`src/rtl/alu_seq_pkg.sv`:
```
// Shared types for the sequential ALU: operation codes, FSM states and the
// bit positions of the {N,V,Z} flag vector.
package alu_seq_pkg;

    typedef enum logic [2:0] {
        OP_ADD  = 3'b000,
        OP_SUB  = 3'b001,
        OP_AND  = 3'b010,
        OP_NOTB = 3'b011,
        OP_OR   = 3'b100,
        OP_XOR  = 3'b101,
        OP_MUL  = 3'b110,
        OP_CMP  = 3'b111
    } alu_op_e;

    typedef enum logic [1:0] {
        ST_IDLE = 2'd0,
        ST_BUSY = 2'd1,
        ST_DONE = 2'd2
    } state_e;

    localparam int NVZ_N = 2;
    localparam int NVZ_V = 1;
    localparam int NVZ_Z = 0;

    function automatic logic [2:0] make_nvz(input logic n, input logic v, input logic z);
        logic [2:0] f;
        f        = '0;
        f[NVZ_N] = n;
        f[NVZ_V] = v;
        f[NVZ_Z] = z;
        return f;
    endfunction

endpackage

```
`src/rtl/alu_seq_mul.sv`:
```
// Shift-add unsigned multiplier: one multiplier bit per cycle for WIDTH cycles.
// 'product' is the value the accumulator takes on this edge, so it is final while 'done' is high.
module alu_seq_mul
    import alu_seq_pkg::*;
#(
    parameter int WIDTH = 16
) (
    input  logic               clk,
    input  logic               reset,
    input  logic               start,
    input  logic [WIDTH-1:0]   a,
    input  logic [WIDTH-1:0]   b,
    output logic               done,
    output logic [2*WIDTH-1:0] product
);
    localparam int CW = $clog2(WIDTH + 1);

    logic [WIDTH-1:0]   mcand;
    logic [2*WIDTH-1:0] acc;
    logic [CW-1:0]      cnt;
    logic [WIDTH:0]     sum;

    // Upper half accumulates the multiplicand; lower half holds the unused multiplier bits.
    always_comb begin
        sum     = {1'b0, acc[2*WIDTH-1:WIDTH]} + (acc[0] ? {1'b0, mcand} : '0);
        product = {sum, acc[WIDTH-1:1]};
    end

    assign done = (cnt == CW'(1));

    always_ff @(posedge clk) begin
        if (reset) begin
            mcand <= '0;
            acc   <= '0;
            cnt   <= '0;
        end else if (start) begin
            mcand <= a;
            acc   <= {{WIDTH{1'b0}}, b};
            cnt   <= CW'(WIDTH);
        end else if (cnt != '0) begin
            acc <= product;
            cnt <= cnt - CW'(1);
        end
    end

endmodule

```
`src/rtl/alu_seq.sv`:
```
// Sequential ALU with a one-deep IDLE/DONE handshake. With ALU_SEQ_MUL_EN defined,
// MUL runs on the shift-add sub-module; otherwise MUL completes at once as zero.
module alu_seq
    import alu_seq_pkg::*;
#(
    parameter int WIDTH = 16
) (
    input  logic             clk,
    input  logic             reset,
    input  logic             in_valid,
    output logic             in_ready,
    input  logic [WIDTH-1:0] Ain,
    input  logic [WIDTH-1:0] Bin,
    input  logic [2:0]       ALUop,
    output logic [WIDTH-1:0] out,
    output logic             out_valid,
    output logic [2:0]       NVZ
);
    // state | meaning
    // IDLE  | in_ready=1, waiting for a request
    // BUSY  | shift-add multiply running, WIDTH cycles
    // DONE  | result registered, out_valid high this cycle

    state_e           state;
    alu_op_e          op;
    logic             accept;
    logic             go_busy;
    logic [WIDTH-1:0] res;
    logic             res_v;

    assign op       = alu_op_e'(ALUop);
    assign in_ready = (state == ST_IDLE);
    assign accept   = in_ready && in_valid;

    always_comb begin
        res   = '0;
        res_v = 1'b0;
        case (op)
            OP_ADD: begin
                res   = Ain + Bin;
                res_v = (Ain[WIDTH-1] == Bin[WIDTH-1]) && (res[WIDTH-1] != Ain[WIDTH-1]);
            end
            OP_SUB, OP_CMP: begin
                res   = Ain - Bin;
                res_v = (Ain[WIDTH-1] != Bin[WIDTH-1]) && (res[WIDTH-1] != Ain[WIDTH-1]);
            end
            OP_AND:  res = Ain & Bin;
            OP_NOTB: res = ~Bin;
            OP_OR:   res = Ain | Bin;
            OP_XOR:  res = Ain ^ Bin;
            // MUL here only matters without the multiplier: zero result, flags 001.
            default: res = '0;
        endcase
    end

`ifdef ALU_SEQ_MUL_EN
    logic               mul_done;
    logic [2*WIDTH-1:0] mul_prod;

    assign go_busy = accept && (op == OP_MUL);

    alu_seq_mul #(.WIDTH(WIDTH)) u_mul (
        .clk     (clk),
        .reset   (reset),
        .start   (go_busy),
        .a       (Ain),
        .b       (Bin),
        .done    (mul_done),
        .product (mul_prod)
    );
`else
    assign go_busy = 1'b0;
`endif

    always_ff @(posedge clk) begin
        if (reset) begin
            state     <= ST_IDLE;
            out       <= '0;
            NVZ       <= '0;
            out_valid <= 1'b0;
        end else begin
            out_valid <= 1'b0;
            case (state)
                ST_IDLE: begin
                    if (go_busy) begin
                        state <= ST_BUSY;
                    end else if (accept) begin
                        state     <= ST_DONE;
                        out_valid <= 1'b1;
                        NVZ       <= make_nvz(res[WIDTH-1], res_v, res == '0);
                        if (op != OP_CMP) begin
                            out <= res;
                        end
                    end
                end
`ifdef ALU_SEQ_MUL_EN
                ST_BUSY: begin
                    if (mul_done) begin
                        state     <= ST_DONE;
                        out_valid <= 1'b1;
                        out       <= mul_prod[WIDTH-1:0];
                        NVZ       <= make_nvz(mul_prod[WIDTH-1], |mul_prod[2*WIDTH-1:WIDTH],
                                              mul_prod[WIDTH-1:0] == '0);
                    end
                end
`endif
                ST_DONE: state <= ST_IDLE;
                default: state <= ST_IDLE;
            endcase
        end
    end

endmodule
```
`config.mk`:
```
export PLATFORM = asap7
export DESIGN_NAME = alu_seq
export DESIGN_NICKNAME = d
export VERILOG_FILES = /design/src/rtl/alu_seq_pkg.sv /design/src/rtl/alu_seq_mul.sv /design/src/rtl/alu_seq.sv
export SDC_FILE = /design/constraint.sdc
export NUM_CORES = 1
export LEC_CHECK = 0
export BUFFER_PORTS_ARGS = -buffer_cell BUFx4_ASAP7_75t_R
export CORE_MARGIN = 0.75
export CORE_UTILIZATION = 40
export CORNER = TC
export DETAILED_ROUTE_END_ITERATION = 7
export GPL_TIMING_DRIVEN = 0
export PLACE_DENSITY = 0.71
export SETUP_SLACK_MARGIN = 15.0
export SLEW_MARGIN = 10
export SYNTH_ARGS = -nofsm -noshare
export SYNTH_HDL_FRONTEND = slang
export SYNTH_SLANG_ARGS = --single-unit
```
`constraint.sdc`:
```
# times in ps, capacitances in fF
create_clock -name clk -period 530 [get_ports clk]
set_clock_uncertainty 20 [all_clocks]
set_input_delay 106 -clock clk [delete_from_list [all_inputs] [get_ports clk]]
set_output_delay 106 -clock clk [all_outputs]
set_load 10 [all_outputs]
```
`asap7_excerpts/config.mk`:
```
# Excerpt of asap7/config.mk
# A value set with ?= is a default, which the design's own settings replace.
export DONT_USE_CELLS          = *x1p*_ASAP7* *xp*_ASAP7*
export DONT_USE_CELLS          += SDF* ICG*
export PLACE_DENSITY ?= 0.60
export MIN_ROUTING_LAYER       ?= M2
export MIN_CLK_ROUTING_LAYER   ?= M4
export MAX_ROUTING_LAYER       ?= M7
```
`asap7_excerpts/tech.lef`:
```
# Excerpt of asap7/lef/asap7_tech_1x_201209.lef
LAYER M2
  TYPE ROUTING ;
  DIRECTION HORIZONTAL ;
  WIDTH 0.018 ;
  PITCH 0.045 0.036 ;
END M2
LAYER M3
  TYPE ROUTING ;
  DIRECTION VERTICAL ;
  PITCH 0.036 ;
  WIDTH 0.018 ;
END M3
LAYER M4
  TYPE ROUTING ;
  DIRECTION HORIZONTAL ;
  PITCH 0.048 ;
  WIDTH 0.024 ;
END M4
LAYER M5
  TYPE ROUTING ;
  DIRECTION VERTICAL ;
  PITCH 0.048 ;
  WIDTH 0.024 ;
END M5
LAYER M6
  TYPE ROUTING ;
  DIRECTION HORIZONTAL ;
  PITCH 0.064 ;
  WIDTH 0.032 ;
END M6
LAYER M7
  TYPE ROUTING ;
  DIRECTION VERTICAL ;
  PITCH 0.064 ;
  WIDTH 0.032 ;
  TYPE ROUTING ;
  DIRECTION VERTICAL ;
END M7
# Excerpt of asap7/lef/asap7sc7p5t_28_R_1x_220121a.lef
SITE asap7sc7p5t
  CLASS CORE ;
  SIZE 0.054 BY 0.270 ;
END asap7sc7p5t
```
`asap7_excerpts/setRC.tcl`:
```
# Excerpt of asap7/setRC.tcl
# Resistance in kohm and capacitance in fF, per um of wire. Final timing uses extracted values instead.
set_layer_rc -layer M2 -resistance 4.62311E-02 -capacitance 1.84542E-01
set_layer_rc -layer M3 -resistance 3.63251E-02 -capacitance 1.53955E-01
set_layer_rc -layer M4 -resistance 2.03083E-02 -capacitance 1.89434E-01
set_layer_rc -layer M5 -resistance 1.93005E-02 -capacitance 1.71593E-01
set_layer_rc -layer M6 -resistance 1.18619E-02 -capacitance 1.76146E-01
set_layer_rc -layer M7 -resistance 1.25311E-02 -capacitance 1.47030E-01
set_wire_rc -signal -resistance 3.23151E-02 -capacitance 1.73323E-01
set_wire_rc -clock -resistance 5.13971E-02 -capacitance 1.44549E-01
```
`asap7_excerpts/cells.lib`:
```
/* An excerpt, not the whole library; the values are those that the flow read. It holds, for a
   selection of cell families, the type with the most instances after synthesis of run 1. It also
   covers part of the worst setup path after layout of run 1. Delay tables are given for some arcs
   of that path. Where several tables fit an arc's edges, the slowest sets its delay; tables that
   set no delay on this path are left out. All files have the units and conditions of the first.
   Other cells, attributes and tables are omitted. */
/* asap7/lib/NLDM/asap7sc7p5t_AO_RVT_TT_nldm_211120.lib.gz */
library (asap7sc7p5t_AO_RVT_TT_nldm_211120) {
  delay_model : table_lookup;
  capacitive_load_unit (1,ff);
  leakage_power_unit : "1pW";
  time_unit : "1ps";
  voltage_unit : "1V";
  nom_temperature : 25;
  nom_voltage : 0.7;
  operating_conditions (PVT_0P7V_25C) {
    process : 1;
    temperature : 25;
    voltage : 0.7;
  }
  cell (AO21x1_ASAP7_75t_R) {
    area : 0.08748;
    leakage_power () {
      value : 121.333;
    }
    pin (Y) {
      direction : output;
      function : "(A1 * A2) + (B)";
    }
    pin (A1) {
      direction : input;
      capacitance : 0.556025;
    }
    pin (A2) {
      direction : input;
      capacitance : 0.57002;
    }
    pin (B) {
      direction : input;
      capacitance : 0.570737;
    }
  }
}
/* asap7/lib/NLDM/asap7sc7p5t_INVBUF_RVT_TT_nldm_220122.lib.gz */
library (asap7sc7p5t_INVBUF_RVT_TT_nldm_211120) {
  lu_table_template (delay_template_7x7_x1) {
    variable_1 : input_net_transition;
    variable_2 : total_output_net_capacitance;
  }
  cell (BUFx2_ASAP7_75t_R) {
    area : 0.0729;
    leakage_power () {
      value : 136.426;
    }
    pin (Y) {
      direction : output;
      function : "A";
    }
    pin (A) {
      direction : input;
      capacitance : 0.534279;
    }
  }
  cell (INVx1_ASAP7_75t_R) {
    area : 0.04374;
    leakage_power () {
      value : 51.1588;
    }
    pin (Y) {
      direction : output;
      function : "!A";
    }
    pin (A) {
      direction : input;
      capacitance : 0.619928;
    }
  }
  cell (INVx5_ASAP7_75t_R) {
    area : 0.10206;
    pin (Y) {
      direction : output;
      function : "!A";
      timing () {
        related_pin : "A";
        timing_sense : negative_unate;
        timing_type : combinational;
        cell_fall (delay_template_7x7_x1) {
          index_1 ("5, 10, 20, 40, 80, 160, 320");
          index_2 ("2.88, 5.76, 11.52, 23.04, 46.08, 92.16, 184.32");
          values ( \
            "5.39867, 7.35245, 11.1407, 18.7391, 33.7975, 63.9166, 124.243", \
            "6.9175, 9.04748, 12.8291, 20.3205, 35.5168, 65.5972, 125.824", \
            "8.99907, 11.9048, 16.3926, 24.0205, 38.9911, 69.0751, 129.361", \
            "11.7272, 15.7942, 21.9666, 31.1393, 46.2684, 76.5042, 136.898", \
            "15.1485, 20.7386, 29.2722, 41.9583, 60.3366, 90.7784, 150.925", \
            "19.4751, 27.2404, 38.8749, 56.4584, 81.9166, 119.241, 180.032", \
            "24.3913, 35.0684, 51.1688, 75.0893, 110.139, 161.462, 236.435" \
          );
        }
      }
    }
    pin (A) {
      direction : input;
      capacitance : 2.90749;
    }
  }
}
/* asap7/lib/NLDM/asap7sc7p5t_SIMPLE_RVT_TT_nldm_211120.lib.gz */
library (asap7sc7p5t_SIMPLE_RVT_TT_nldm_211120) {
  lu_table_template (delay_template_7x7_x1) {
    variable_1 : input_net_transition;
    variable_2 : total_output_net_capacitance;
  }
  cell (FAx1_ASAP7_75t_R) {
    area : 0.20412;
    pin (CON) {
      direction : output;
      function : "(!A * !B) + (!A * !CI) + (!B * !CI)";
      timing () {
        related_pin : "CI";
        timing_sense : negative_unate;
        timing_type : combinational;
        when : "(!A * B)";
        cell_rise (delay_template_7x7_x1) {
          index_1 ("5, 10, 20, 40, 80, 160, 320");
          index_2 ("0.72, 1.44, 2.88, 5.76, 11.52, 23.04, 46.08");
          values ( \
            "18.5292, 24.3588, 35.7799, 58.4032, 103.493, 193.529, 373.62", \
            "20.0723, 25.8776, 37.3081, 60.1437, 105.255, 195.299, 375.353", \
            "23.0903, 28.9828, 40.3977, 63.193, 108.287, 198.24, 378.392", \
            "29.4827, 35.5839, 47.0042, 69.6555, 114.823, 204.723, 384.704", \
            "38.4409, 46.6601, 60.2238, 83.0802, 127.573, 217.715, 398.184", \
            "50.8361, 61.5532, 79.7082, 108.747, 155.583, 244.996, 424.536", \
            "67.4513, 81.5754, 105.874, 144.815, 205.82, 300.854, 479.231" \
          );
        }
      }
    }
    pin (SN) {
      direction : output;
      function : "(A * B * !CI) + (A * !B * CI) + (!A * B * CI) + (!A * !B * !CI)";
    }
    pin (A) {
      direction : input;
      capacitance : 1.82696;
    }
    pin (B) {
      direction : input;
      capacitance : 1.99671;
    }
    pin (CI) {
      direction : input;
      capacitance : 1.49446;
    }
  }
  cell (NAND2x1_ASAP7_75t_R) {
    area : 0.08748;
    leakage_power () {
      value : 91.2355;
    }
    pin (Y) {
      direction : output;
      function : "(!A) + (!B)";
    }
    pin (A) {
      direction : input;
      capacitance : 0.990183;
    }
    pin (B) {
      direction : input;
      capacitance : 0.990331;
    }
  }
  cell (OR4x1_ASAP7_75t_R) {
    area : 0.10206;
    pin (Y) {
      direction : output;
      function : "(A) + (B) + (C) + (D)";
      timing () {
        related_pin : "C";
        timing_sense : positive_unate;
        timing_type : combinational;
        cell_fall (delay_template_7x7_x1) {
          index_1 ("5, 10, 20, 40, 80, 160, 320");
          index_2 ("0.72, 1.44, 2.88, 5.76, 11.52, 23.04, 46.08");
          values ( \
            "35.9731, 40.037, 46.6531, 57.6871, 77.3839, 115.103, 189.812", \
            "37.0221, 41.0928, 47.6996, 58.7343, 78.4318, 116.153, 190.878", \
            "39.0437, 43.1296, 49.7185, 60.7637, 80.4681, 118.192, 192.902", \
            "42.902, 46.9748, 53.553, 64.5761, 84.3151, 121.999, 196.723", \
            "48.9047, 53.1594, 59.9944, 71.2785, 91.1183, 128.847, 203.599", \
            "57.799, 62.252, 69.3914, 80.9664, 101.113, 139.253, 214.079", \
            "72.4638, 77.395, 85.0351, 97.0847, 117.632, 155.857, 231.049" \
          );
        }
      }
    }
    pin (A) {
      direction : input;
      capacitance : 0.596175;
    }
    pin (B) {
      direction : input;
      capacitance : 0.551855;
    }
    pin (C) {
      direction : input;
      capacitance : 0.547777;
    }
    pin (D) {
      direction : input;
      capacitance : 0.567232;
    }
  }
}
```
* Word level (Yosys, flattened, before mapping)
Index checks and enable logic that the tools add are counted.
** Storage, ports and cells
- Output and inout port bits :: 21
- Logic and storage cells :: 35
- Bits in registers :: 21
- Input port bits :: 38
** Cells by class
- $add $sub $neg :: 2
- Bitwise logic cells :: 5
- Multiplexer cells :: 3
- Eq/ne operators :: 11
- Reductions and logical operators :: 10
** Operators by type and width (count)
- one-hot mux 16 bit (6 select lines) :: 1
- adder 16 bit :: 1
- bitwise AND 16 bit :: 1
- logical NOT 16 bit :: 1
- NOT 16 bit :: 1
- bitwise OR 16 bit :: 1
- subtractor 16 bit :: 1
- XOR 16 bit :: 1
- == test 3 bit, second input constant :: 3
- == test 3 x 2 -> 1 bit, second input constant :: 2
- OR reduction 2 bit :: 2
- == test 3 x 1 -> 1 bit, second input constant :: 1
- logical AND 1 bit :: 3
- logical NOT 3 bit :: 1
- != test 1 bit :: 3
- != test 3 bit, second input constant :: 1
- AND reduction 3 bit :: 1
- logical NOT 2 bit :: 1
- one-hot mux 1 bit (2 select lines) :: 1
- AND reduction 2 bit :: 1
- == test 1 bit :: 1
- two-way mux 1 bit :: 1
- NOT 1 bit :: 1

* Longest topological paths before layout
Gate-level depths: netlist of run 1.
- Depth after elaboration :: 4
- Depth in mapped cells :: 13
- Gate-level depth less buffers :: 13

* Worst setup path after synthesis of run 1
Ideal clock, no wire load.
- Kind :: input -> register
- Start :: input Ain[0]
- End :: register NVZ[0]
- Cell stages on the path :: 13
- Setup time :: 20.9 ps
- Arrival time :: 497.6 ps
- Buffers on the path :: 0
- Setup slack :: -8.6 ps
- Required time :: 489.1 ps
- Cell sequence :: INVx1 > AND2x2 > FAx1 > INVx1 > OA211x2 > OA21x2 > AO21x1 > AO221x1 > OR4x1 > OR4x1 > OR5x1 > OR5x1 > OAI21x1
** On the way
- Word-level cells in the longest chain between the ends :: 3
- Elaborated cells between the ends (all ways) :: 7
- Those cells by class :: 2 x add/sub; 1 x mux; 3 x bitwise; 1 x reduce/logical
** Ends and longest elaborated chain
- from (decl) :: line alu_seq.sv:12 : input logic [WIDTH-1:0] Ain,
- subtractor 16 bit (tied with other cells) :: line alu_seq.sv:44 : res = Ain - Bin;
- one-hot mux 16 bit (6 select lines) * :: line alu_seq.sv:38 : case (op)
- logical NOT 16 bit * :: line alu_seq.sv:90 : NVZ <= make_nvz(res[WIDTH-1], res_v, res == '0);
- to (signal assigned) :: line alu_seq.sv:90
- to (decl) :: line alu_seq.sv:17 : output logic [2:0] NVZ
Mark *: on every way between the ends. The rest lies on a longest branch, timed or not.
A chain may end at the register's enable or synchronous reset.

* Worst setup path after layout of run 1
Same ends and word-level chain as after synthesis.

* Cells and area after synthesis of run 1, for the excerpt's cell types
** Instances and area
- INVx1 :: count 57, area of all instances 2.493 µm²
- AO21x1 :: count 53, area of all instances 4.636 µm²
- NAND2x1 :: count 46, area of all instances 4.024 µm²
- BUFx2 :: count 34, area of all instances 2.479 µm²
- OR4x1 :: count 8, area of all instances 0.816 µm²
- FAx1 :: count 2, area of all instances 0.408 µm²
- other types (30) :: count 295, area of all instances 39.016 µm²
- total :: count 495, area of all instances 53.873 µm²

* Slew, load and delay along the final worst setup path of run 1
Loads are pin plus wire capacitance. Wire resistance can move a delay away from a plain table lookup.
** Start of the path
- Kind :: input -> register
- Arrival at the input port :: 106.0 ps
** Arcs
- BUFx12f :: arc A->Y, transitions rise->rise, wire delay to the input 0.1 ps, input transition 0.4 ps, fanout 6, load 6.40 fF, cell delay 13.6 ps, arrival at the output 119.7 ps
- INVx5 :: arc A->Y, transitions rise->fall, wire delay to the input 1.1 ps, input transition 10.6 ps, fanout 4, load 3.41 fF, cell delay 7.4 ps, arrival at the output 128.2 ps
- AND2x4 :: arc A->Y, transitions fall->fall, wire delay to the input 0.1 ps, input transition 7.6 ps, fanout 1, load 1.55 fF, cell delay 18.8 ps, arrival at the output 147.1 ps
- FAx1 :: arc CI->CON, transitions fall->rise, wire delay to the input 0.1 ps, input transition 7.5 ps, fanout 4, load 3.24 fF, cell delay 39.2 ps, arrival at the output 186.3 ps
- INVx1 :: arc A->Y, transitions rise->fall, wire delay to the input 0.6 ps, input transition 75.3 ps, fanout 3, load 1.99 fF, cell delay 26.5 ps, arrival at the output 213.4 ps
- OA211x2 :: arc B->Y, transitions fall->fall, wire delay to the input 0.1 ps, input transition 31.0 ps, fanout 1, load 0.68 fF, cell delay 42.2 ps, arrival at the output 255.7 ps
- OA21x2 :: arc A1->Y, transitions fall->fall, wire delay to the input 0.1 ps, input transition 12.9 ps, fanout 1, load 0.66 fF, cell delay 24.0 ps, arrival at the output 279.7 ps
- AO21x1 :: arc B->Y, transitions fall->fall, wire delay to the input 0.0 ps, input transition 8.6 ps, fanout 1, load 0.76 fF, cell delay 21.9 ps, arrival at the output 301.6 ps
- AO221x1 :: arc B1->Y, transitions fall->fall, wire delay to the input 0.1 ps, input transition 10.8 ps, fanout 2, load 1.79 fF, cell delay 33.3 ps, arrival at the output 334.9 ps
- OR4x1 :: arc D->Y, transitions fall->fall, wire delay to the input 0.3 ps, input transition 20.1 ps, fanout 1, load 1.19 fF, cell delay 42.1 ps, arrival at the output 377.4 ps
- OR4x1 :: arc C->Y, transitions fall->fall, wire delay to the input 0.2 ps, input transition 17.9 ps, fanout 1, load 0.64 fF, cell delay 38.1 ps, arrival at the output 415.7 ps
- OR5x1 :: arc E->Y, transitions fall->fall, wire delay to the input 0.1 ps, input transition 13.2 ps, fanout 1, load 0.78 fF, cell delay 47.5 ps, arrival at the output 463.2 ps
- OR5x1 :: arc E->Y, transitions fall->fall, wire delay to the input 0.1 ps, input transition 16.3 ps, fanout 1, load 1.30 fF, cell delay 51.3 ps, arrival at the output 514.6 ps
- OAI21x1 :: arc A2->Y, transitions fall->rise, wire delay to the input 0.2 ps, input transition 20.5 ps, fanout 1, load 0.77 fF, cell delay 14.5 ps, arrival at the output 529.2 ps
** End of the path
- Arrival time :: 529.3 ps
- Required time :: 550.2 ps
- Setup slack :: 20.9 ps

==> run_summary.xml, run 1 <==
<?xml version="1.0" encoding="UTF-8"?>
<metrics>
  <group name="status">
    <metric name="run_status" unit="">finished, final reports clean</metric>
  </group>
  <group name="grt">
    <metric name="grt-ovfl-total" unit="">0</metric>
    <metric name="global_route_wire_length_before_repair" unit="mm">1.989</metric>
    <metric name="combined_global_route_utilization_of_all_metal_layers" unit="%">8.813</metric>
    <metric name="via_count_of_the_first_global_routing_pass" unit="">4311</metric>
    <metric name="grt_start_max_net_pins" unit="">13</metric>
  </group>
  <group name="cells_and_area">
    <metric name="drive_gt1_share" unit="%">45.42</metric>
    <metric name="finalInstanceArea" unit="um2">61.94</metric>
    <metric name="stdcell_count" unit="">630</metric>
    <metric name="final_nets" unit="">587</metric>
    <metric name="layout-area-overhead-vs-synth" unit="%">14.97</metric>
    <metric name="diodes" unit="">0</metric>
  </group>
  <group name="synthesis">
    <metric name="synth_cell_type_count" unit="">36</metric>
    <metric name="yosys-top-cells-area" unit="">DFFHQNx1_ASAP7_75t_R (11%), AO21x1_ASAP7_75t_R (8.6%), NAND2x1_ASAP7_75t_R (7.5%), MAJx2_ASAP7_75t_R (6.6%), OA211x2_ASAP7_75t_R (6.5%)</metric>
    <metric name="yosys_reg_bits" unit="">21</metric>
    <metric name="synth_flop_cell" unit="">DFFHQNx1_ASAP7_75t_R</metric>
    <metric name="synth.cell_area" unit="um2">53.87</metric>
    <metric name="netlist.top_cell.by_area" unit="">DFFHQNx1_ASAP7_75t_R</metric>
    <metric name="synthTopCellsByCount" unit="">INVx1_ASAP7_75t_R (57), AO21x1_ASAP7_75t_R (53), NAND2x1_ASAP7_75t_R (46)</metric>
    <metric name="synth_fp_nets" unit="">535</metric>
    <metric name="post-synth-top-count-cell" unit="">INVx1_ASAP7_75t_R</metric>
    <metric name="post_synth.cell_area_avg" unit="um2">0.1088</metric>
    <metric name="yosys_warnings" unit="">1</metric>
    <metric name="share_of_synthesized_area_occupied_by_flip_flops_and_latches" unit="%">11.37</metric>
    <metric name="async_flop_share" unit="%">0</metric>
    <metric name="post_synth_inst_count" unit="">495</metric>
    <metric name="synth_top_cell_area_share" unit="%">11.37</metric>
  </group>
  <group name="floorplanning">
    <metric name="die_w" unit="um">13.11</metric>
    <metric name="die_h" unit="um">13.11</metric>
    <metric name="design.die.area" unit="um2">171.7</metric>
    <metric name="i_o_pins" unit="">59</metric>
    <metric name="row_count" unit="">42</metric>
    <metric name="initial_core_util" unit="%">41.11</metric>
    <metric name="core-area" unit="um2">131.0</metric>
  </group>
  <group name="timing">
    <metric name="max_slew_margin" unit="%">76.47</metric>
    <metric name="report.final.slew_viol_count" unit="">0</metric>
    <metric name="fmaxAchievable" unit="MHz">1964</metric>
    <metric name="setup_viol_count_final" unit="">0</metric>
    <metric name="whs" unit="ps">46.42</metric>
    <metric name="rsz0062_at_grt" unit="">true</metric>
    <metric name="timing.final.crit_share" unit="%">96.05</metric>
    <metric name="timing.final.crit_period" unit="ps">509.1</metric>
    <metric name="hold_viol" unit="">0</metric>
    <metric name="max_slew.worst_pin.slew" unit="ps">75.31</metric>
  </group>
  <group name="pwr">
    <metric name="vdd_drop_max" unit="mV">1.531</metric>
    <metric name="leakage" unit="nW">49.59</metric>
    <metric name="cellPowerDensity" unit="nW/um2">3855</metric>
  </group>
  <group name="drt">
    <metric name="post_drt_via_cell_ratio" unit="">7.329</metric>
    <metric name="drt_wl_total" unit="mm">1.241</metric>
    <metric name="first_pass_iters" unit="">3</metric>
    <metric name="drtIter0Drc" unit="">109</metric>
    <metric name="drt-wirelength-per-cell" unit="um">1.970</metric>
    <metric name="vias_after_detailed_routing" unit="">4617</metric>
    <metric name="drc_errors" unit="">0</metric>
    <metric name="ant_nets" unit="">0</metric>
  </group>
  <group name="clock_tree">
    <metric name="clk_transition_reported_paths" unit="ps">23</metric>
    <metric name="ctsHtreeMaxLevel" unit="">1</metric>
    <metric name="clock_network_latency_to_the_later_pin_of_the_worst_skew_pair" unit="ps">52</metric>
    <metric name="tritoncts_clock_tree" unit="">built</metric>
    <metric name="tritoncts_buffers" unit="">3</metric>
    <metric name="root_buffer" unit="">BUFx4_ASAP7_75t_R</metric>
    <metric name="clock-sinks" unit="">21</metric>
    <metric name="cts_max_path_buffers" unit="">2</metric>
  </group>
  <group name="setup_path">
    <metric name="crit_type" unit="">in2reg</metric>
    <metric name="critical_path_arrival" unit="ps">529</metric>
    <metric name="timing.critical_path.to_type" unit="">flop</metric>
    <metric name="worst_ep_required_time" unit="ps">550</metric>
    <metric name="startpoint_type" unit="">input port</metric>
    <metric name="critical_path_peak_fanout" unit="">6</metric>
  </group>
  <group name="worst_hold_path">
    <metric name="worst_hold_path_type" unit="">reg2reg</metric>
  </group>
  <group name="placement">
    <metric name="half_perimeter_wire_length_of_the_detailed_placement_result" unit="mm">1.008</metric>
    <metric name="place_inst" unit="">623</metric>
    <metric name="numPortBuffers" unit="">44</metric>
    <metric name="placement.cell_area" unit="um2">60.90</metric>
    <metric name="gpl.final_weighted_congestion" unit="">0.5551</metric>
  </group>
  <group name="run">
    <metric name="drv_cap" unit="">0</metric>
  </group>
</metrics>
power breakdown:
group	switching, mW	internal [mW]
combinational	0.0803	0.0717
sequential	0.00217	0.0519
clock	0.0145	0.0182
total	0.0969	0.142
metrics by stage:
step / util [%] / setup TNS, ps / setup slack, ps / power (mW)
floorplan: - / 0 / 19.43 / 0.1796
global placement: 46.47 / -42.86 / -42.86 / 0.2050
detailed placement: 46.47 / -45.81 / -45.81 / 0.2063
CTS: 46.86 / 0 / 15.07 / 0.2375
global route: 47.26 / 0 / 12.66 / 0.2467
finish: 47.26 / 0 / 20.92 / 0.2387
worst max-delay path, stage by stage:
cell                 delay (ps)
BUFx12f_ASAP7_75t_R          14
INVx5_ASAP7_75t_R             7
AND2x4_ASAP7_75t_R           19
FAx1_ASAP7_75t_R             39
INVx1_ASAP7_75t_R            26
OA211x2_ASAP7_75t_R          42
OA21x2_ASAP7_75t_R           24
AO21x1_ASAP7_75t_R           22
AO221x1_ASAP7_75t_R          33
OR4x1_ASAP7_75t_R            42
OR4x1_ASAP7_75t_R            38
OR5x1_ASAP7_75t_R            47
OR5x1_ASAP7_75t_R            51
OAI21x1_ASAP7_75t_R          14
timing repair:
action / CTS / global route
gates resized for setup: 0 / 10
hold buffers: 0 / 0
hold endpoints to repair: 0 / 0
setup endpoints to repair: 0 / 1
setup buffers: 0 / 3
final timing paths:
check	startpoint	endpoint	slack, ps	cells after the start
worst max register to register	state[1]	NVZ[0]	210	6
worst min register to register	NVZ[0]	NVZ[0]	46	2
worst min-delay path	NVZ[0]	NVZ[0]	46	2
worst max-delay path	Ain[0]	NVZ[0]	21	14
final cells by class:
cell class / count / area, um2
plain buffers: 36 / 2.770
clock buffers: 4 / 0.5103
fillers: 714 / 69.11
inverters: 59 / 2.712
multi-input cells: 379 / 42.43
flip-flops and latches: 21 / 6.124
well taps: 84 / 2.449
repair buffers: 47 / 4.943
routing by layer:
layer	vias up	track usage, %	wire (um)
M7	-	0	0
M4	36	1.072	102
M3	262	18.88	624
M6	0	0	0
M2	2468	21.04	489
M5	0	1.230	24
M1	1851	-	-
registers in the layout, indices dropped and copies added (netlist names):
name / flops
NVZ: 3
out_valid: 1
out: 16
state: 1
layout by cell type, fill, tap and decap left out, types with 3 or more instances in the layout:
cell type              n
AND2x2_ASAP7_75t_R    30
AND3x1_ASAP7_75t_R    26
AO211x2_ASAP7_75t_R    3
AO21x1_ASAP7_75t_R    53
AO221x1_ASAP7_75t_R   21
AO22x1_ASAP7_75t_R     3
AO32x1_ASAP7_75t_R     9
AOI211x1_ASAP7_75t_R   4
AOI21x1_ASAP7_75t_R    6
BUFx2_ASAP7_75t_R     34
BUFx3_ASAP7_75t_R      3
BUFx4_ASAP7_75t_R     44
DFFHQNx1_ASAP7_75t_R  21
INVx1_ASAP7_75t_R     55
MAJx2_ASAP7_75t_R     27
NAND2x1_ASAP7_75t_R   46
NOR2x1_ASAP7_75t_R    11
OA211x2_ASAP7_75t_R   30
OA21x2_ASAP7_75t_R    18
OAI21x1_ASAP7_75t_R    9
OR2x2_ASAP7_75t_R     10
OR3x1_ASAP7_75t_R     12
OR4x1_ASAP7_75t_R      8
OR5x1_ASAP7_75t_R      3
XNOR2x2_ASAP7_75t_R   15
XOR2x2_ASAP7_75t_R    18
logic make-up (layout without fill, tap and decap cells):
| kind of cell | after synthesis | in the layout | synth area share (%) |
|---|---|---|---|
| and+or+nand+nor | 152 | 152 | 25.52 |
| buffers and inverters | 95 | 146 | 9.986 |
| DFF | 21 | 21 | 11.37 |
| xor gates and xnor gates | 35 | 35 | 10.47 |
| AOI/OAI and AO/OA | 163 | 163 | 35.32 |
| adders and majority gates | 29 | 29 | 7.334 |
Note: power is estimated with default switching activity, not from simulation.
==> inputs of run 2 (changes only) <==
--- a/config.mk
+++ b/config.mk
@@ -6,12 +6,13 @@
 export NUM_CORES = 1
 export LEC_CHECK = 0
 export BUFFER_PORTS_ARGS = -buffer_cell BUFx4_ASAP7_75t_R
+export CELL_PAD_IN_SITES_DETAIL_PLACEMENT = 1
+export CELL_PAD_IN_SITES_GLOBAL_PLACEMENT = 1
 export CORE_MARGIN = 0.75
 export CORE_UTILIZATION = 40
 export CORNER = TC
 export DETAILED_ROUTE_END_ITERATION = 7
-export GPL_TIMING_DRIVEN = 0
-export PLACE_DENSITY = 0.71
+export PLACE_DENSITY = 0.86
 export SETUP_SLACK_MARGIN = 15.0
 export SLEW_MARGIN = 10
 export SYNTH_ARGS = -nofsm -noshare
==> run 2 against run 1 <==
Worst hold slack improved by 0.97 ps. Sequential power about the same. Sequential share of layout area about the same. Fmax increased by 4.6%. Core utilization decreased by 0.10 points. Non-clock buffer count decreased by 5. Largest cell class unchanged. Largest power group unchanged.
==> run_summary.xml, run 2 (synthesis results as in run 1) <==
<?xml version="1.0" encoding="UTF-8"?>
<metrics>
  <group name="cells_and_area">
    <metric name="multi_input_comb_area" unit="um2">42.43</metric>
    <metric name="stdcell_count" unit="">625</metric>
    <metric name="layout.cells.most_common_list" unit="">BUFx4_ASAP7_75t_R (61), INVx1_ASAP7_75t_R (56), AO21x1_ASAP7_75t_R (53)</metric>
    <metric name="n_fill_cell" unit="">959</metric>
    <metric name="ff_latch_area" unit="um2">6.124</metric>
    <metric name="largest_register" unit="">out</metric>
    <metric name="final_nets" unit="">582</metric>
    <metric name="layout.cells.most_common" unit="">BUFx4_ASAP7_75t_R</metric>
    <metric name="flip_flop_count_of_the_largest_register_all_copies_and_words_added" unit="">16</metric>
    <metric name="drive_gt1_share" unit="%">44.73</metric>
    <metric name="finalInstanceArea" unit="um2">61.80</metric>
    <metric name="reg.largest.list" unit="">out x16, NVZ x3</metric>
    <metric name="layout-area-overhead-vs-synth" unit="%">14.72</metric>
    <metric name="diodes" unit="">0</metric>
  </group>
  <group name="floorplanning">
    <metric name="die_h" unit="um">13.11</metric>
    <metric name="i_o_pins" unit="">59</metric>
    <metric name="core-area" unit="um2">131.0</metric>
    <metric name="initial_core_util" unit="%">41.11</metric>
    <metric name="die_w" unit="um">13.11</metric>
    <metric name="design.die.area" unit="um2">171.7</metric>
    <metric name="row_count" unit="">42</metric>
  </group>
  <group name="setup_path">
    <metric name="critical_path_buf_inv_count" unit="">3</metric>
    <metric name="critical_path.cell_chain" unit="">BUFx4 -&gt; INVx3 -&gt; AND2x4 -&gt; FAx1 -&gt; BUFx3 -&gt; MAJx2 -&gt; MAJx2 -&gt; AO221x1 -&gt; AO221x1 -&gt; OR4x1 -&gt; OR4x1 -&gt; OR5x1 -&gt; OR5x1 -&gt; OAI21x1</metric>
    <metric name="worst_ep_required_time" unit="ps">550</metric>
    <metric name="startpoint_type" unit="">input port</metric>
    <metric name="path_delay_family" unit="">simple AND/OR/NAND/NOR gates</metric>
    <metric name="critical_path_peak_fanout" unit="">4</metric>
    <metric name="timing.critical_path.slowest_cell_delay" unit="ps">46</metric>
    <metric name="slowest_stage" unit="">OR5x1_ASAP7_75t_R</metric>
    <metric name="critical_path_arrival" unit="ps">506</metric>
    <metric name="timing.critical_path.to_type" unit="">flop</metric>
    <metric name="crit_type" unit="">in2reg</metric>
  </group>
  <group name="pwr">
    <metric name="vdd_drop_max" unit="mV">1.550</metric>
    <metric name="combinationalPowerShare" unit="%">66.0</metric>
    <metric name="leakage" unit="nW">49.94</metric>
    <metric name="seqPwrFrac" unit="%">23.0</metric>
    <metric name="cellPowerDensity" unit="nW/um2">3801</metric>
    <metric name="power_frac_clock" unit="%">11.0</metric>
    <metric name="netSwitchingFraction" unit="%">41.46</metric>
    <metric name="p_switching" unit="mW">0.09739</metric>
    <metric name="cellInternalPower" unit="mW">0.1375</metric>
  </group>
  <group name="drt">
    <metric name="vias_after_detailed_routing" unit="">4779</metric>
    <metric name="first_pass_iters" unit="">4</metric>
    <metric name="drc_errors" unit="">0</metric>
    <metric name="post_drt_via_cell_ratio" unit="">7.646</metric>
    <metric name="drt_wl_total" unit="mm">1.364</metric>
    <metric name="drtIter0Drc" unit="">129</metric>
    <metric name="ant_nets" unit="">0</metric>
    <metric name="drt-wirelength-per-cell" unit="um">2.182</metric>
  </group>
  <group name="clock_tree">
    <metric name="clk_transition_reported_paths" unit="ps">22</metric>
    <metric name="hold_buffers" unit="">0</metric>
    <metric name="tritoncts_clock_tree" unit="">built</metric>
    <metric name="ctsHtreeMaxLevel" unit="">1</metric>
    <metric name="post_cts_resize_count" unit="">0</metric>
    <metric name="clock_network_latency_to_the_later_pin_of_the_worst_skew_pair" unit="ps">52</metric>
    <metric name="clock-sinks" unit="">21</metric>
    <metric name="tritoncts_buffers" unit="">3</metric>
    <metric name="post-cts-setup-buffer-count" unit="">0</metric>
    <metric name="root_buffer" unit="">BUFx4_ASAP7_75t_R</metric>
    <metric name="cts_max_path_buffers" unit="">2</metric>
  </group>
  <group name="placement">
    <metric name="half_perimeter_wire_length_of_the_detailed_placement_result" unit="mm">1.100</metric>
    <metric name="place_inst" unit="">621</metric>
    <metric name="dpl_worst_slack" unit="ps">-14.43</metric>
    <metric name="numPortBuffers" unit="">58</metric>
    <metric name="gpl.final_weighted_congestion" unit="">0.5572</metric>
    <metric name="placement.cell_area" unit="um2">61.43</metric>
  </group>
  <group name="timing">
    <metric name="timing.final.crit_share" unit="%">91.79</metric>
    <metric name="timing.final.ws_setup" unit="ps">43.51</metric>
    <metric name="fmaxAchievable" unit="MHz">2056</metric>
    <metric name="report.final.slew_viol_count" unit="">0</metric>
    <metric name="timing.final.crit_period" unit="ps">486.5</metric>
    <metric name="hold_viol" unit="">0</metric>
    <metric name="max_slew.worst_pin.slew" unit="ps">155.6</metric>
    <metric name="rsz0062_at_grt" unit="">false</metric>
    <metric name="setup_viol_count_final" unit="">0</metric>
    <metric name="max_slew_margin" unit="%">51.38</metric>
  </group>
  <group name="status">
    <metric name="run_status" unit="">finished, final reports clean</metric>
  </group>
  <group name="grt">
    <metric name="global_route_wire_length_before_repair" unit="mm">2.169</metric>
    <metric name="combined_global_route_utilization_of_all_metal_layers" unit="%">9.795</metric>
    <metric name="grt_start_max_net_pins" unit="">24</metric>
    <metric name="via_count_of_the_first_global_routing_pass" unit="">4563</metric>
    <metric name="grt-ovfl-total" unit="">0</metric>
  </group>
  <group name="run">
    <metric name="drv_cap" unit="">0</metric>
  </group>
  <group name="worst_hold_path">
    <metric name="worst_hold_path_type" unit="">reg2reg</metric>
  </group>
</metrics>
-- run 2: changes by cell type in the layout (fill, tap and decap cells not counted), sizes merged --
cell | before | now
BUF | 87 | 82
-- run 2: worst register-to-register path, delay by kind of cell (launching register included) --
family / cells / stage delay [ps]
and+or+nand+nor: 5 / 201
DFF: 1 / 59
AOI/OAI and AO/OA: 1 / 15
-- run 2: through the flow --
stage | total power, mW | util, % | TNS [ps] | hold WS (ps)
after CTS | 0.2347 | 47.16 | 0 | 48.64
after floorplan | 0.1796 | - | 0 | 41.30
after detailed placement | 0.2102 | 46.87 | -14.43 | 48.33
final | 0.2349 | 47.16 | 0 | 47.39
after global placement | 0.2080 | 46.87 | -10.52 | 49.58
after global routing | 0.2431 | 47.16 | 0 | 50.50
-- run 2: final timing paths --
kind / depth (start not counted) / to / startpoint / slack, ps
max reg2reg: 6 / NVZ[0] / state[1] / 224
max: 14 / NVZ[0] / Ain[0] / 44
min reg2reg: 2 / NVZ[0] / NVZ[0] / 47
min: 2 / NVZ[0] / NVZ[0] / 47
-- run 2: per-layer routing --
layer / vias up / track usage (%) / wire, um / share of wire (%)
M4: 45 / 1.144 / 131 / 9.6
M3: 289 / 21.03 / 693 / 51
M7: - / 0 / 0 / 0
M2: 2602 / 22.91 / 500 / 37
M5: 0 / 1.908 / 38 / 2.8
M6: 0 / 0 / 0 / 0
M1: 1843 / - / - / -
-- run 2: cell type report --
class	count	area share [%]
tap	84	3.963
sequential	21	9.908
inverter	59	4.270
multi-input combinational	379	68.65
timing repair buffer	78	12.60
clock buffer	4	0.6134
-- run 2: power groups by stage --
stage | clock [mW] | combinational, mW | sequential (mW)
2_1_floorplan | 0 | 0.124 | 0.0561
3_3_place_gp | 0 | 0.152 | 0.0558
3_5_place_dp | 0 | 0.154 | 0.0559
4_1_cts | 0.0260 | 0.155 | 0.0541
5_1_grt | 0.0277 | 0.161 | 0.0543
6_report | 0.0257 | 0.155 | 0.0541
